### src/rtl/pea_cmd_fetch_param.sv
// rtl/pea_cmd_fetch_param.sv - PEA command fetch: decode, limit check, atomic operand fetch and stream
module pea_cmd_fetch_param #(
    parameter int WIDTH    = 16,
    parameter int POP_W    = 10,
    parameter int NUM_SETS = 4,
    parameter int SET_W    = 2,
    parameter int MAX_DEG  = 10,
    parameter int MAX_B    = 16
) (
    input  logic               clk,
    input  logic               rst,
    input  logic               invoke,
    input  logic [WIDTH-1:0]   cmd_in,
    input  logic [POP_W-1:0]   cmd_pop,
    output logic               rd_cmd,
    input  logic [WIDTH-1:0]   data_in,
    input  logic [POP_W-1:0]   data_pop,
    output logic               rd_data,
    output logic [7:0]         instr,
    output logic [SET_W-1:0]   arg1,
    output logic [4:0]         arg2,
    output logic [1:0]         cmd_err,
    output logic [WIDTH-1:0]   word_out,
    output logic [4:0]         word_idx,
    output logic               word_valid,
    input  logic               word_ready,
    output logic               busy,
    output logic               FC
);

    typedef enum logic [3:0] {
        S_IDLE,
        S_POP_CMD,
        S_LATCH_CMD,
        S_CHECK,
        S_WAIT_DATA,
        S_POP_DATA,
        S_LATCH_DATA,
        S_OFFER,
        S_DONE
    } state_t;

    localparam logic [4:0] MAX_DEG_L  = 5'(MAX_DEG);
    localparam logic [4:0] MAX_B_L    = 5'(MAX_B);
    localparam logic [3:0] NUM_SETS_L = 4'(NUM_SETS);

    state_t             state_q, state_d;
    logic [7:0]         instr_q, instr_d;
    logic [SET_W-1:0]   arg1_q, arg1_d;
    logic [4:0]         arg2_q, arg2_d;
    logic [1:0]         cmd_err_q, cmd_err_d;
    logic [WIDTH-1:0]   word_out_q, word_out_d;
    logic [4:0]         word_idx_q, word_idx_d;

    logic [5:0]         cnt;
    logic [1:0]         chk_err;
    logic               unused_cmd_bits;

    assign unused_cmd_bits = ^cmd_in;

    // Operand count is derived from the held fields, so it stays valid for the whole firing.
    always_comb begin
        cnt = 6'd0;
        case (instr_q)
            8'd0:    cnt = {1'b0, arg2_q} + 6'd1;
            8'd1:    cnt = 6'd1;
            8'd2:    cnt = {1'b0, arg2_q};
            default: cnt = 6'd0;
        endcase
    end

    always_comb begin
        chk_err = 2'd0;
        if (instr_q > 8'd3) begin
            chk_err = 2'd1;
        end else if ({{(4-SET_W){1'b0}}, arg1_q} >= NUM_SETS_L) begin
            chk_err = 2'd2;
        end else if (instr_q == 8'd0 && arg2_q > MAX_DEG_L) begin
            chk_err = 2'd2;
        end else if (instr_q == 8'd2 && (arg2_q == 5'd0 || arg2_q > MAX_B_L)) begin
            chk_err = 2'd2;
        end
    end

    always_comb begin
        state_d    = state_q;
        instr_d    = instr_q;
        arg1_d     = arg1_q;
        arg2_d     = arg2_q;
        cmd_err_d  = cmd_err_q;
        word_out_d = word_out_q;
        word_idx_d = word_idx_q;
        case (state_q)
            S_IDLE: begin
                if (invoke) begin
                    if (cmd_pop != '0) begin
                        state_d = S_POP_CMD;
                    end else begin
                        // Empty FIFO passes through CHECK so FC lands two cycles after invoke.
                        cmd_err_d = 2'd3;
                        state_d   = S_CHECK;
                    end
                end
            end
            S_POP_CMD: state_d = S_LATCH_CMD;
            S_LATCH_CMD: begin
                instr_d   = cmd_in[7:0];
                arg1_d    = cmd_in[8+SET_W-1:8];
                arg2_d    = cmd_in[15:11];
                cmd_err_d = 2'd0;
                state_d   = S_CHECK;
            end
            S_CHECK: begin
                if (cmd_err_q == 2'd3) begin
                    state_d = S_DONE;
                end else if (chk_err != 2'd0) begin
                    cmd_err_d = chk_err;
                    state_d   = S_DONE;
                end else if (cnt == 6'd0) begin
                    state_d = S_DONE;
                end else begin
                    word_idx_d = 5'd0;
                    state_d    = S_WAIT_DATA;
                end
            end
            S_WAIT_DATA: begin
                if (32'(data_pop) >= 32'(cnt)) begin
                    state_d = S_POP_DATA;
                end
            end
            S_POP_DATA: state_d = S_LATCH_DATA;
            S_LATCH_DATA: begin
                word_out_d = data_in;
                state_d    = S_OFFER;
            end
            S_OFFER: begin
                if (word_ready) begin
                    if ({1'b0, word_idx_q} == cnt - 6'd1) begin
                        state_d = S_DONE;
                    end else begin
                        word_idx_d = word_idx_q + 5'd1;
                        state_d    = S_POP_DATA;
                    end
                end
            end
            S_DONE:  state_d = S_IDLE;
            default: state_d = S_IDLE;
        endcase
    end

    always_ff @(posedge clk or negedge rst) begin
        if (!rst) begin
            state_q    <= S_IDLE;
            instr_q    <= 8'd0;
            arg1_q     <= '0;
            arg2_q     <= 5'd0;
            cmd_err_q  <= 2'd0;
            word_out_q <= '0;
            word_idx_q <= 5'd0;
        end else begin
            state_q    <= state_d;
            instr_q    <= instr_d;
            arg1_q     <= arg1_d;
            arg2_q     <= arg2_d;
            cmd_err_q  <= cmd_err_d;
            word_out_q <= word_out_d;
            word_idx_q <= word_idx_d;
        end
    end

    assign rd_cmd     = (state_q == S_POP_CMD);
    assign rd_data    = (state_q == S_POP_DATA);
    assign word_valid = (state_q == S_OFFER);
    assign busy       = (state_q != S_IDLE);
    assign FC         = (state_q == S_DONE);
    assign instr      = instr_q;
    assign arg1       = arg1_q;
    assign arg2       = arg2_q;
    assign cmd_err    = cmd_err_q;
    assign word_out   = word_out_q;
    assign word_idx   = word_idx_q;

endmodule

### config.mk
export PLATFORM = asap7
export DESIGN_NAME = pea_cmd_fetch_param
export DESIGN_NICKNAME = d
export VERILOG_FILES = /design/src/rtl/pea_cmd_fetch_param.sv
export SDC_FILE = /design/constraint.sdc
export NUM_CORES = 1
export LEC_CHECK = 0
export CELL_PAD_IN_SITES_DETAIL_PLACEMENT = 1
export CELL_PAD_IN_SITES_GLOBAL_PLACEMENT = 1
export CORE_AREA = 1 1 10.7 10.9
export CORNER = TC
export DETAILED_ROUTE_END_ITERATION = 8
export DIE_AREA = 0 0 11.7 11.9
export DONT_BUFFER_PORTS = 1
export PLACE_DENSITY = 0.87
export SYNTH_ARGS = -nofsm -noshare
export SYNTH_HDL_FRONTEND = slang
export SYNTH_SLANG_ARGS = --single-unit
export TNS_END_PERCENT = 30
### constraint.sdc
# times in ps, capacitances in fF
create_clock -name clk -period 345 [get_ports clk]
set_clock_uncertainty 5 [all_clocks]
set_input_delay 34.5 -clock clk [delete_from_list [all_inputs] [get_ports clk]]
set_output_delay 34.5 -clock clk [all_outputs]
set_load 0.5 [all_outputs]
### asap7_excerpts/config.mk
# From asap7/config.mk (excerpt)
# The design's config.mk overrides what is set with ?=.
export DONT_USE_CELLS          = *x1p*_ASAP7* *xp*_ASAP7*
export DONT_USE_CELLS          += SDF* ICG*
export IO_PLACER_H             ?= M4
export IO_PLACER_V             ?= M5
export PLACE_DENSITY ?= 0.60
export MIN_ROUTING_LAYER       ?= M2
export MIN_CLK_ROUTING_LAYER   ?= M4
export MAX_ROUTING_LAYER       ?= M7
### asap7_excerpts/tech.lef
# From asap7/lef/asap7_tech_1x_201209.lef (excerpt)
LAYER M2
  TYPE ROUTING ;
  DIRECTION HORIZONTAL ;
  WIDTH 0.018 ;
  PITCH 0.045 0.036 ;
END M2
LAYER M3
  TYPE ROUTING ;
  DIRECTION VERTICAL ;
  PITCH 0.036 ;
  WIDTH 0.018 ;
END M3
LAYER M4
  TYPE ROUTING ;
  DIRECTION HORIZONTAL ;
  PITCH 0.048 ;
  WIDTH 0.024 ;
END M4
LAYER M5
  TYPE ROUTING ;
  DIRECTION VERTICAL ;
  PITCH 0.048 ;
  WIDTH 0.024 ;
END M5
LAYER M6
  TYPE ROUTING ;
  DIRECTION HORIZONTAL ;
  PITCH 0.064 ;
  WIDTH 0.032 ;
END M6
LAYER M7
  TYPE ROUTING ;
  DIRECTION VERTICAL ;
  PITCH 0.064 ;
  WIDTH 0.032 ;
  TYPE ROUTING ;
  DIRECTION VERTICAL ;
END M7
# From asap7/lef/asap7sc7p5t_28_R_1x_220121a.lef (excerpt)
SITE asap7sc7p5t
  CLASS CORE ;
  SIZE 0.054 BY 0.270 ;
END asap7sc7p5t
### asap7_excerpts/setRC.tcl
# From asap7/setRC.tcl (excerpt)
# Resistance in kohm and capacitance in fF, per um of wire. Final timing uses extracted values instead.
set_layer_rc -layer M2 -resistance 4.62311E-02 -capacitance 1.84542E-01
set_layer_rc -layer M3 -resistance 3.63251E-02 -capacitance 1.53955E-01
set_layer_rc -layer M4 -resistance 2.03083E-02 -capacitance 1.89434E-01
set_layer_rc -layer M5 -resistance 1.93005E-02 -capacitance 1.71593E-01
set_layer_rc -layer M6 -resistance 1.18619E-02 -capacitance 1.76146E-01
set_layer_rc -layer M7 -resistance 1.25311E-02 -capacitance 1.47030E-01
set_wire_rc -signal -resistance 3.23151E-02 -capacitance 1.73323E-01
set_wire_rc -clock -resistance 5.13971E-02 -capacitance 1.44549E-01
### asap7_excerpts/cells.lib
/* Parts of the Liberty data used for synthesis and timing (excerpt, values as in the source).
   Cells: for some kinds of gate, the type with the most instances after synthesis of the first run.
   Some cells of the worst setup path after layout of the first run are included. Some of that
   path's arcs have their delay table, with only the index points near the path's slews and loads.
   Of an arc's conditions, only those that set its delay on the path are kept. All files have the
   units and conditions of the first. Other cells, attributes and tables are omitted. */
/* asap7/lib/NLDM/asap7sc7p5t_AO_RVT_TT_nldm_211120.lib.gz */
library (asap7sc7p5t_AO_RVT_TT_nldm_211120) {
  delay_model : table_lookup;
  capacitive_load_unit (1,ff);
  leakage_power_unit : "1pW";
  time_unit : "1ps";
  voltage_unit : "1V";
  nom_temperature : 25;
  nom_voltage : 0.7;
  operating_conditions (PVT_0P7V_25C) {
    process : 1;
    temperature : 25;
    voltage : 0.7;
  }
  lu_table_template (delay_template_7x7_x1) {
    variable_1 : input_net_transition;
    variable_2 : total_output_net_capacitance;
  }
  cell (AO21x1_ASAP7_75t_R) {
    area : 0.08748;
    leakage_power () {
      value : 121.333;
    }
    pin (Y) {
      direction : output;
      function : "(A1 * A2) + (B)";
      timing () {
        related_pin : "A2";
        timing_sense : positive_unate;
        timing_type : combinational;
        cell_rise (delay_template_7x7_x1) {
          index_1 ("10, 20");
          index_2 ("0.72, 1.44");
          values ( \
            "18.3292, 21.6238", \
            "21.2231, 24.5057" \
          );
        }
      }
    }
    pin (A1) {
      direction : input;
      capacitance : 0.556025;
    }
    pin (A2) {
      direction : input;
      capacitance : 0.57002;
    }
    pin (B) {
      direction : input;
      capacitance : 0.570737;
    }
  }
}
/* asap7/lib/NLDM/asap7sc7p5t_INVBUF_RVT_TT_nldm_220122.lib.gz */
library (asap7sc7p5t_INVBUF_RVT_TT_nldm_211120) {
  lu_table_template (delay_template_7x7_x1) {
    variable_1 : input_net_transition;
    variable_2 : total_output_net_capacitance;
  }
  cell (BUFx6f_ASAP7_75t_R) {
    area : 0.1458;
    pin (Y) {
      direction : output;
      function : "A";
      timing () {
        related_pin : "A";
        timing_sense : positive_unate;
        timing_type : combinational;
        cell_rise (delay_template_7x7_x1) {
          index_1 ("20, 40, 80");
          index_2 ("2.88, 5.76, 11.52");
          values ( \
            "19.7255, 22.1322, 26.3731", \
            "24.7103, 27.1907, 31.4782", \
            "31.5073, 34.1041, 38.4662" \
          );
        }
      }
    }
    pin (A) {
      direction : input;
      capacitance : 1.20287;
    }
  }
  cell (INVx1_ASAP7_75t_R) {
    area : 0.04374;
    leakage_power () {
      value : 51.1588;
    }
    pin (Y) {
      direction : output;
      function : "!A";
    }
    pin (A) {
      direction : input;
      capacitance : 0.619928;
    }
  }
}
/* asap7/lib/NLDM/asap7sc7p5t_OA_RVT_TT_nldm_211120.lib.gz */
library (asap7sc7p5t_OA_RVT_TT_nldm_211120) {
  lu_table_template (delay_template_7x7_x1) {
    variable_1 : input_net_transition;
    variable_2 : total_output_net_capacitance;
  }
  cell (OA21x2_ASAP7_75t_R) {
    area : 0.10206;
    pin (Y) {
      direction : output;
      function : "(A1 * B) + (A2 * B)";
      timing () {
        related_pin : "A2";
        timing_sense : positive_unate;
        timing_type : combinational;
        cell_fall (delay_template_7x7_x1) {
          index_1 ("10, 20");
          index_2 ("1.44, 2.88");
          values ( \
            "25.1128, 28.5773", \
            "28.2634, 31.7266" \
          );
        }
      }
    }
    pin (A1) {
      direction : input;
      capacitance : 0.554684;
    }
    pin (A2) {
      direction : input;
      capacitance : 0.584891;
    }
    pin (B) {
      direction : input;
      capacitance : 0.572654;
    }
  }
}
/* asap7/lib/NLDM/asap7sc7p5t_SEQ_RVT_TT_nldm_220123.lib */
library (asap7sc7p5t_SEQ_RVT_TT_nldm_220123) {
  cell (DFFASRHQNx1_ASAP7_75t_R) {
    area : 0.37908;
    leakage_power () {
      value : 288.555;
    }
    pin (QN) {
      direction : output;
      function : "IQN";
    }
    pin (CLK) {
      direction : input;
      capacitance : 0.462899;
    }
    pin (D) {
      direction : input;
      capacitance : 0.561679;
    }
    pin (RESETN) {
      direction : input;
      capacitance : 0.73979;
    }
    pin (SETN) {
      direction : input;
      capacitance : 1.07945;
    }
    ff (IQN,IQNN) {
      clear : "!SETN";
      clocked_on : "CLK";
      next_state : "!D";
      preset : "!RESETN";
    }
  }
}
/* asap7/lib/NLDM/asap7sc7p5t_SIMPLE_RVT_TT_nldm_211120.lib.gz */
library (asap7sc7p5t_SIMPLE_RVT_TT_nldm_211120) {
  lu_table_template (delay_template_7x7_x1) {
    variable_1 : input_net_transition;
    variable_2 : total_output_net_capacitance;
  }
  cell (OR4x2_ASAP7_75t_R) {
    area : 0.11664;
    pin (Y) {
      direction : output;
      function : "(A) + (B) + (C) + (D)";
      timing () {
        related_pin : "C";
        timing_sense : positive_unate;
        timing_type : combinational;
        cell_fall (delay_template_7x7_x1) {
          index_1 ("10, 20");
          index_2 ("1.44, 2.88, 5.76, 11.52");
          values ( \
            "45.8461, 50.5605, 57.9563, 69.9492", \
            "47.8469, 52.5477, 59.9689, 71.9651" \
          );
        }
      }
    }
    pin (A) {
      direction : input;
      capacitance : 0.594252;
    }
    pin (B) {
      direction : input;
      capacitance : 0.551577;
    }
    pin (C) {
      direction : input;
      capacitance : 0.548324;
    }
    pin (D) {
      direction : input;
      capacitance : 0.565738;
    }
  }
  cell (XNOR2x1_ASAP7_75t_R) {
    area : 0.17496;
    pin (Y) {
      direction : output;
      function : "(A * B) + (!A * !B)";
      timing () {
        related_pin : "B";
        timing_sense : positive_unate;
        timing_type : combinational;
        when : "A";
        cell_fall (delay_template_7x7_x1) {
          index_1 ("20, 40");
          index_2 ("0.72, 1.44");
          values ( \
            "22.696, 25.1206", \
            "28.4958, 30.9651" \
          );
        }
      }
    }
    pin (A) {
      direction : input;
      capacitance : 1.51956;
    }
    pin (B) {
      direction : input;
      capacitance : 1.51635;
    }
  }
}
Word level (Yosys, flattened, before mapping)
Index checks and enable logic that the tools add are counted.
{"block": "classes", "add_sub_neg": 3, "order_cmp": 4, "n_eq_ne": 21, "n_mux": 24, "n_reduce_logical": 15}
{"cell": "4-bit case mux with 8 select lines", "count": 1}
{"cell": "4-bit two-way mux", "count": 7}
{"cell": "5-bit two-way mux", "count": 5}
{"cell": "6-bit case mux with 3 select lines", "count": 1}
{"cell": "4-bit by 3-bit == test with 1-bit output (second input constant)", "count": 4}
{"cell": "2-bit two-way mux", "count": 8}
{"cell": "2-bit != test (second input constant)", "count": 8}
{"cell": "10-bit by 6-bit greater-or-equal comparator with 1-bit output", "count": 1}
{"cell": "5-bit case mux with 2 select lines", "count": 1}
{"cell": "10-bit nonzero test", "count": 1}
{"cell": "4-bit by 2-bit == test with 1-bit output (second input constant)", "count": 2}
{"cell": "8-bit by 1-bit == test with 1-bit output (second input constant)", "count": 1}
{"cell": "8-bit by 2-bit == test with 1-bit output (second input constant)", "count": 1}
{"cell": "8-bit by 2-bit > comparator with 1-bit output (second input constant)", "count": 1}
{"cell": "8-bit logical NOT", "count": 1}
{"cell": "5-bit by 1-bit adder with 6-bit output (second input constant)", "count": 1}
{"cell": "5-bit by 6-bit == test with 1-bit output", "count": 1}
{"cell": "6-bit logical NOT", "count": 1}
{"cell": "2-bit case mux with 3 select lines", "count": 1}
{"cell": "6-bit AND reduction", "count": 1}
{"cell": "6-bit by 1-bit subtractor with 6-bit output (second input constant)", "count": 1}
{"cell": "5-bit by 1-bit adder with 5-bit output (second input constant)", "count": 1}
{"cell": "5-bit by 4-bit > comparator with 1-bit output (second input constant)", "count": 1}
{"cell": "5-bit > comparator (second input constant)", "count": 1}
{"cell": "13 further kinds", "count": 15}
{"block": "word_totals", "ff_bits": 42, "in_bits": 56, "output_inout_bits": 43, "elab_cells": 74}

Depth between registers and ports, before layout
Gate-level depths: netlist of the first run.
{"block": "depth", "word_depth": 10, "depth_mapped": 10}

Worst setup path before layout of the first run
OpenSTA, ideal clock, no wires.
{"block": "synth_timing", "path_type": "register to register", "startpoint": "register arg2_q[0], in the netlist arg2[0]", "endpoint": "register word_idx_q[4], in the netlist word_idx[4]", "setup_ps": 18.8, "arrival_time_ps": 364.2, "required_time_ps": 321.2, "path_slack_ps": -42.9, "stages_incl_launch_ff": 11, "period_less_slack_ps": 387.9, "path_cell_list": "DFFASRHQNx1 BUFx6f OR2x2 OA21x2 OR4x2 XNOR2x1 OA211x2 OA21x2 NAND2x2 AND5x1 AO21x2"}
{"block": "synth_between", "elab_chain_cells": 9, "word_cells_on_any_way": 19, "cone_classes": "add/sub (2); order compare (2); eq/ne (4); mux (4); reduce/logical (7)"}
{"item": "from (decl)", "line": "50", "text": "logic [4:0] arg2_q, arg2_d;"}
{"item": "from (signal assigned)", "line": "164", "text": "arg2_q <= arg2_d;"}
{"item": "parallel branches: the longest is 8 deep, another holds 5-bit by 1-bit adder with 6-bit output"}
{"item": "6-bit AND reduction (no source line) *"}
{"item": "to (signal assigned)", "line": "167", "text": "word_idx_q <= word_idx_d;"}
{"item": "to (decl)", "line": "53", "text": "logic [4:0] word_idx_q, word_idx_d;"}
Mark *: on every way between the ends.
A chain may end at the register's enable or synchronous reset.

Worst setup path after layout of the first run
{"block": "layout_timing", "startpoint": "register arg2_q[1], in the netlist arg2[1]", "endpoint": "register word_idx_q[4], in the netlist word_idx[4]"}
Same word-level chain as after synthesis.

The excerpt's cells in the synthesized netlist of the first run
{"cell_type": "AO21x1", "count": 48, "total_area_um2": 4.199}
{"cell_type": "INVx1", "count": 46, "total_area_um2": 2.012}
{"cell_type": "DFFASRHQNx1", "count": 42, "total_area_um2": 15.921}
{"cell_type": "OA21x2", "count": 11, "total_area_um2": 1.123}
{"cell_type": "BUFx6f", "count": 2, "total_area_um2": 0.292}
{"cell_type": "XNOR2x1", "count": 1, "total_area_um2": 0.175}
{"cell_type": "OR4x2", "count": 1, "total_area_um2": 0.117}
{"cell_type": "other types (29)", "count": 159, "total_area_um2": 16.155}
{"cell_type": "all cells", "count": 310, "total_area_um2": 39.993}

Cell delays on the worst setup path of the routed design of the first run
With extracted wires. A load is pins plus wire; the timer also models wire resistance, so a delay can differ from the table's value at that load.
{"block": "layout_launch", "path_type": "register to register", "launch_clock_arrival_ps": 54.2}
{"cell_type": "DFFASRHQNx1", "arc": "CLK -> QN", "edges": "rise -> fall", "wire_delay_in_ps": 0.0, "input_transition_ps": 38.4, "fanout": 6, "load_fF": 4.67, "arc_delay_ps": 85.6, "t_out_ps": 139.8}
{"cell_type": "OR2x2", "arc": "A -> Y", "edges": "fall -> fall", "wire_delay_in_ps": 0.4, "input_transition_ps": 52.6, "fanout": 2, "load_fF": 1.84, "arc_delay_ps": 35.0, "t_out_ps": 175.1}
{"cell_type": "OA21x2", "arc": "A2 -> Y", "edges": "fall -> fall", "wire_delay_in_ps": 0.1, "input_transition_ps": 13.6, "fanout": 2, "load_fF": 1.57, "arc_delay_ps": 26.5, "t_out_ps": 201.8}
{"cell_type": "OR4x2", "arc": "C -> Y", "edges": "fall -> fall", "wire_delay_in_ps": 0.2, "input_transition_ps": 12.0, "fanout": 4, "load_fF": 3.76, "arc_delay_ps": 53.1, "t_out_ps": 255.0}
{"cell_type": "XNOR2x1", "arc": "B -> Y", "edges": "fall -> fall", "wire_delay_in_ps": 0.3, "input_transition_ps": 26.3, "fanout": 2, "load_fF": 1.13, "arc_delay_ps": 25.9, "t_out_ps": 281.2}
{"cell_type": "BUFx3", "arc": "A -> Y", "edges": "fall -> fall", "wire_delay_in_ps": 0.0, "input_transition_ps": 18.7, "fanout": 1, "load_fF": 1.11, "arc_delay_ps": 21.0, "t_out_ps": 302.3}
{"cell_type": "NOR2x1", "arc": "A -> Y", "edges": "fall -> rise", "wire_delay_in_ps": 0.1, "input_transition_ps": 7.4, "fanout": 1, "load_fF": 0.63, "arc_delay_ps": 9.9, "t_out_ps": 312.3}
{"cell_type": "OA21x2", "arc": "A2 -> Y", "edges": "rise -> rise", "wire_delay_in_ps": 0.0, "input_transition_ps": 12.5, "fanout": 3, "load_fF": 4.72, "arc_delay_ps": 30.3, "t_out_ps": 342.6}
{"cell_type": "BUFx6f", "arc": "A -> Y", "edges": "rise -> rise", "wire_delay_in_ps": 0.4, "input_transition_ps": 27.0, "fanout": 4, "load_fF": 2.94, "arc_delay_ps": 21.4, "t_out_ps": 364.5}
{"cell_type": "AO211x2", "arc": "A1 -> Y", "edges": "rise -> rise", "wire_delay_in_ps": 0.2, "input_transition_ps": 9.2, "fanout": 1, "load_fF": 0.61, "arc_delay_ps": 26.0, "t_out_ps": 390.7}
{"cell_type": "AO21x1", "arc": "A2 -> Y", "edges": "rise -> rise", "wire_delay_in_ps": 0.0, "input_transition_ps": 10.3, "fanout": 1, "load_fF": 0.65, "arc_delay_ps": 18.1, "t_out_ps": 408.8}
{"cell_type": "AO21x2", "arc": "A2 -> Y", "edges": "rise -> rise", "wire_delay_in_ps": 0.0, "input_transition_ps": 10.4, "fanout": 1, "load_fF": 0.73, "arc_delay_ps": 20.2, "t_out_ps": 429.0}
{"block": "layout_path_end", "arrival_time_ps": 429.1, "required_time_ps": 378.4, "path_slack_ps": -50.7}

==> results.cfg, run 1 <==
[status]
status = finished with violations
violations = setup timing

[grt]
grt_max_degree = 43
grt_pass1_wl_mm = 1.70
grt.total_usage = 0.0954
grt-ovfl-total = 0
grt_pass1_vias = 3421

[clock_network]
worst_skew_pair.late_latency_ps = 56
cts_buffer_depth = 2
cts_root_buffer = BUFx2
path_clk_slew_ps = 38
cts_tree = done
cts_setup_buffers = 0
cts.sinks = 42
cts_buffers = 5
htreeDepth = 2

[sta]
tightest_slew_ps = 195
rsz0062_at_grt = true
timing.final.crit_share = 1.15
hold_viol_final = 0
min_period_ps = 396
drv_slew = 0
finalSetupViolations = 9
slew_headroom = 0.392
setup_ws_ps = -50.7
fmax_mhz = 2530

[power_and_ir_drop]
p_per_area_mw_per_mm2 = 17800
comb_power_share = 0.640
ir_drop_mv = 4.10
clkPwrFrac = 0.073
seq_power_share = 0.287
p_sw_mw = 0.383
cell_internal_pwr_mw = 0.561
switching_share = 0.406
p_leak_nw = 39.9

[routing]
ant_nets = 0
first_pass_iters = 3
drt_iter0_markers = 124
vias = 3459
wl_mm = 1.10
wl_per_cell_um = 2.03
dr_wl_m4_um = 91
m3WireLength_um = 578
wl_m2_um = 361
route.detailed.drc = 0
viasPerCell = 6.39

[critical_path]
cp.required_ps = 378
worstPathMaxFanout = 6
worstSetupStartpointType = flip-flop
worst_setup_path_end_kind = flip-flop
crit_arrival_ps = 429
worstSetupPathType = flip-flop to flip-flop
worstReg2RegStart = arg2[1]$_DFFE_PN0P_
cp-startpoint = arg2[1]$_DFFE_PN0P_

[floorplanning]
die_w_um = 11.7
die_y_um = 11.9
die_area_um2 = 139
start_util = 0.426
ioPinCount = 99
fp-row-count = 36
core_area_um2 = 94.0

[synth]
ys.flop_type = DFFASRHQNx1
syn_inst = 310
synth_compound_area_frac = 0.221
async_flop_share = 1.00
synthXorXnorAreaFrac = 0.0204
synth-simple-area-share = 0.274
synth_seq_area_share = 0.398
ys_types = 36
postSynthAreaPerCell_um2 = 0.129
synth_adder_area_share = 0.00328
yosys_warnings = 1
syn_area_um2 = 40.0
synth-seq-cells = 42
synth_comb_area_leader = simple AND/OR/NAND/NOR gates

[placed_design]
detailed_place.area_um2 = 46.9
dp_slack_ps = -42.5
io_buffer_count = 0
dpl.cell_count = 457
hpwl_um = 751
gp_congestion = 0.531

[final_layout]
area_growth_pct = 32.8
drive_gt1_frac = 0.392
final_cell_mix = BUFx2, AO21x1, INVx1, BUFx3
fin_area_um2 = 53.1
nNetsFinal = 524
antenna-diode-count = 0
fin_cells = 541
final_common_cell = BUFx2

[min_path]
hold_class = input port to async pin

[run]
cap_violations = 0
[final timing paths]
check                                           to  slack (ps)  depth (start not counted)
max                        word_idx[4]$_DFFE_PN0P_         -51                         11
min                            arg2[2]$_DFFE_PN0P_         0.6                          1
max reg2reg                word_idx[4]$_DFFE_PN0P_         -51                         11
min reg2reg                 cmd_err[0]$_DFFE_PN0P_          74                          2
max in group asynchronous  word_idx[1]$_DFFE_PN0P_         287                          1
min in group clk           word_out[4]$_DFFE_PN0P_           2                          3
[worst max-delay path, stage by stage (launching register included)]
cell and delay, ps:
DFFASRHQNx1 86, OR2x2 35, OA21x2 26, OR4x2 53
XNOR2x1 26, BUFx3 21, NOR2x1 10, OA21x2 30
BUFx6f 21, AO211x2 26, AO21x1 18, AO21x2 20
[logic make-up after synthesis]
| kind of cell | count (synthesis) |
|---|---|
| buffers and inverters | 62 |
| DFF | 42 |
| and+or+nand+nor | 116 |
| AOI/OAI and AO/OA | 83 |
| xor gates and xnor gates | 5 |
| other | 1 |
| adders and majority gates | 1 |
[synth_stat cells, types with 4 or more instances]
cell          n  share of area
AO21x1       48           0.10
INVx1        46          0.050
DFFASRHQNx1  42           0.40
NOR2x1       41          0.090
AND3x1       11          0.024
OA21x2       11          0.028
OR4x1        11          0.028
AND2x2       10          0.022
BUFx2        10          0.018
OR3x1         9          0.020
AND4x1        8          0.020
NAND2x1       8          0.017
AND4x2        5          0.015
OR2x2         5          0.011
AOI211x1      4          0.017
AOI21x1       4          0.012
OA211x2       4          0.012
XNOR2x2       4          0.016
[metal layers]
layer,track usage,share of wire,vias to the layer above
M1,-,-,1325
M2,0.187,0.33,1861
M3,0.214,0.53,200
M4,0.0269,0.083,73
M5,0.0347,0.063,0
M6,0,0,0
M7,0,0,-
[through the flow]
stage / util / setup TNS (ps) / hold slack [ps] / power [mW]
after floorplan: - / -224 / 8.34 / 0.670
final: 0.565 / -398 / 0.590 / 0.944
after global routing: 0.565 / -469 / 0.287 / 0.982
after CTS: 0.559 / -375 / 0.244 / 0.934
after global placement: 0.499 / -250 / 8.99 / 0.778
after detailed placement: 0.499 / -310 / 8.89 / 0.790
[power by group through the flow]
stage | Clock [mW] | Combinational [mW] | Sequential, mW
after floorplan | 0 | 0.408 | 0.262
after global placement | 0 | 0.506 | 0.271
after detailed placement | 0 | 0.516 | 0.275
after CTS | 0.0699 | 0.595 | 0.270
after global routing | 0.0737 | 0.633 | 0.275
final | 0.0691 | 0.604 | 0.271
[registers in the layout, indices dropped and copies added (netlist names)]
| name | flops |
|---|---|
| state_q | 4 |
| arg2 | 5 |
| word_idx | 5 |
| word_out | 16 |
| cmd_err | 2 |
| arg1 | 2 |
| instr | 8 |
[timing repair]
action,CTS,global route
endpoints found under the setup margin,9,9
endpoints found under the hold margin,77,8
resized for setup,1,0
gates cloned,1,0
hold buffers,67,8
pin swaps,5,1
[layout make-up]
cell class | instances | area [µm²]
Multi-Input combinational cell | 206 | 20.8
Tie cell | 42 | 1.84
Clock inverter | 2 | 0.160
Fill cell | 750 | 40.9
Clock buffer | 6 | 0.437
Inverter | 49 | 2.19
Tap cell | 72 | 2.10
Sequential cell | 42 | 15.9
Timing Repair Buffer | 122 | 9.64
No activity file was read; power rests on OpenSTA's default activity.
==> run 2: changes to the inputs <==
--- a/config.mk
+++ b/config.mk
@@ -7,11 +7,12 @@
 export LEC_CHECK = 0
 export CELL_PAD_IN_SITES_DETAIL_PLACEMENT = 1
 export CELL_PAD_IN_SITES_GLOBAL_PLACEMENT = 1
-export CORE_AREA = 1 1 10.7 10.9
+export CORE_AREA = 3 3 12.7 12.9
 export CORNER = TC
 export DETAILED_ROUTE_END_ITERATION = 8
-export DIE_AREA = 0 0 11.7 11.9
+export DIE_AREA = 0 0 15.7 15.9
 export DONT_BUFFER_PORTS = 1
+export GPL_TIMING_DRIVEN = 0
 export PLACE_DENSITY = 0.87
 export SYNTH_ARGS = -nofsm -noshare
 export SYNTH_HDL_FRONTEND = slang
==> constraint.sdc (replaced) <==
# times in ps, capacitances in fF
create_clock -name clk -period 345 [get_ports clk]
set_clock_uncertainty 5 [all_clocks]
set_input_delay 34.5 -clock clk [delete_from_list [all_inputs] [get_ports clk]]
set_output_delay 34.5 -clock clk [all_outputs]
set_load 2 [all_outputs]
==> run 2 against run 1 <==
The flow still finishes with violations (setup timing). Non-clock buffer count fell by 27. Core utilization fell by 0.68 points. Global-route usage fell by 3.8 points. First-iteration DRC count fell by 44%. Power rose by 1.5%. Routed wire length rose by 14%. Critical path depth fell by 1. Via count fell by 4.0%. Clock power rose by 24%. Die area rose by 79%. Sequential power fell by 4%. Maximum frequency fell by 1.1%.
==> results.cfg, run 2 (synthesis gave the netlist of run 1 again) <==
[routing]
ant_nets = 0
vias = 3322
first_pass_iters = 2
viasPerCell = 6.49
drt_iter0_markers = 70
wl_mm = 1.25
wl_per_cell_um = 2.44
route.detailed.drc = 0

[sta]
tns_ps = -414
finalSetupViolations = 9
whs_ps = 2.49
drv_slew = 0
slew_headroom = 0.397
min_period_ps = 400
timing.final.crit_share = 1.16
setup_ws_ps = -55.0
hold_viol_final = 0
fmax_mhz = 2500
rsz0062_at_grt = true
tightest_slew_ps = 193

[clock_network]
worst_skew_pair.late_latency_ps = 55
cts_root_buffer = BUFx2
cts_tree = done
path_clk_slew_ps = 38
cts_buffers = 5
cts_buffer_depth = 2
cts.sinks = 42
htreeDepth = 2

[power_and_ir_drop]
ir_drop_mv = 4.59
totalPowerFinal_mw = 0.959
p_leak_nw = 36.8
p_per_area_mw_per_mm2 = 18800

[final_layout]
fin_area_um2 = 51.0
drive_gt1_frac = 0.360
antenna-diode-count = 0
fin_util = 0.558
final_common_cell = BUFx2
final_cell_mix = BUFx2, AO21x1, INVx1
area_growth_pct = 27.5
fin_cells = 512
largest_reg_flops = 16
nNetsFinal = 497

[min_path]
hold_class = input port to async pin

[status]
violations = setup timing
status = finished with violations

[floorplanning]
ioPinCount = 99
core_area_um2 = 91.3
fp-row-count = 35
start_util = 0.438
die_area_um2 = 250
die_y_um = 15.9
die_w_um = 15.7

[critical_path]
worstReg2RegStart = arg2[0]$_DFFE_PN0P_
worst_setup_path_end_kind = flip-flop
crit_arrival_ps = 435
worstSetupPathType = flip-flop to flip-flop
r2r_setup_slack_ps = -55
cp.required_ps = 380
worstReg2RegEnd = word_idx[4]$_DFFE_PN0P_
ff2ff_path_depth = 10
worstSetupStartpointType = flip-flop
worstPathMaxFanout = 7

[placed_design]
gp_congestion = 0.532
dp_slack_ps = -61.2
io_buffer_count = 0
hpwl_um = 917
detailed_place.area_um2 = 43.8
dpl.cell_count = 421

[grt]
grt_pass1_wl_mm = 1.81
grt_max_degree = 43
grt_pass1_vias = 3265
grt-ovfl-total = 0
grt.total_usage = 0.0579

[run]
cap_violations = 0
## run 2: changes by cell type in the layout (fill, tap and decap cells not counted), sizes merged
cell / before / now
BUF: 128 / 103
INV: 51 / 49
## run 2: worst max-delay path by stage
stage          slack, ps  cells past startpoint                 endpoint            startpoint
3_3_place_gp         -57                      9  word_idx[4]$_DFFE_PN0P_  instr[7]$_DFFE_PN0P_
6_report             -55                     10  word_idx[4]$_DFFE_PN0P_   arg2[0]$_DFFE_PN0P_
3_5_place_dp         -61                      9  word_idx[4]$_DFFE_PN0P_  instr[2]$_DFFE_PN0P_
2_1_floorplan        -37                     10  word_idx[4]$_DFFE_PN0P_   arg2[0]$_DFFE_PN0P_
4_1_cts              -54                     10  word_idx[4]$_DFFE_PN0P_   arg2[0]$_DFFE_PN0P_
5_1_grt              -66                     10  word_idx[4]$_DFFE_PN0P_   arg2[0]$_DFFE_PN0P_
## run 2: what timing repair did
item                                    CTS  global route
endpoints found under the setup margin    9            11
gates resized for setup                   1             1
hold buffers                             67             0
endpoints found under the hold margin    77             0
setup buffers                             9             6
pin swaps                                 8             9
cloned                                    1             0
## run 2: worst max-delay path, cell delays in order (launching register included)
cell	delay (ps)
DFFASRHQNx1	68
BUFx6f	25
OR2x2	25
OA21x2	26
OR4x2	53
XNOR2x1	27
OA211x2	38
OA21x2	36
NAND2x2	21
AND5x1	41
AO21x2	18
## run 2: layout make-up
class | instances | area, µm²
buffer | 13 | 1.11
clock buffer | 8 | 0.816
fill | 708 | 40.3
inverter | 49 | 2.20
multi-input combinational | 206 | 20.9
sequential | 42 | 15.9
tap | 70 | 2.04
tie | 42 | 1.84
timing repair buffer | 82 | 6.20
## run 2: per-layer routing
metal / vias to the layer above / wire length (µm) / track usage
M2: 1804 / 366 / 0.0948
M1: 1271 / - / -
M7: - / 0 / 0
M5: 0 / 162 / 0.0430
M4: 77 / 134 / 0.0305
M6: 0 / 0 / 0
M3: 170 / 588 / 0.117
## run 2: report_power, final
part | total, mW | internal [mW] | leakage, nW | switching (mW)
Clock | 0.0854 | 0.0394 | 0.955 | 0.0460
Combinational | 0.612 | 0.293 | 29.0 | 0.319
Sequential | 0.261 | 0.214 | 6.85 | 0.0468
Total | 0.959 | 0.547 | 36.8 | 0.412
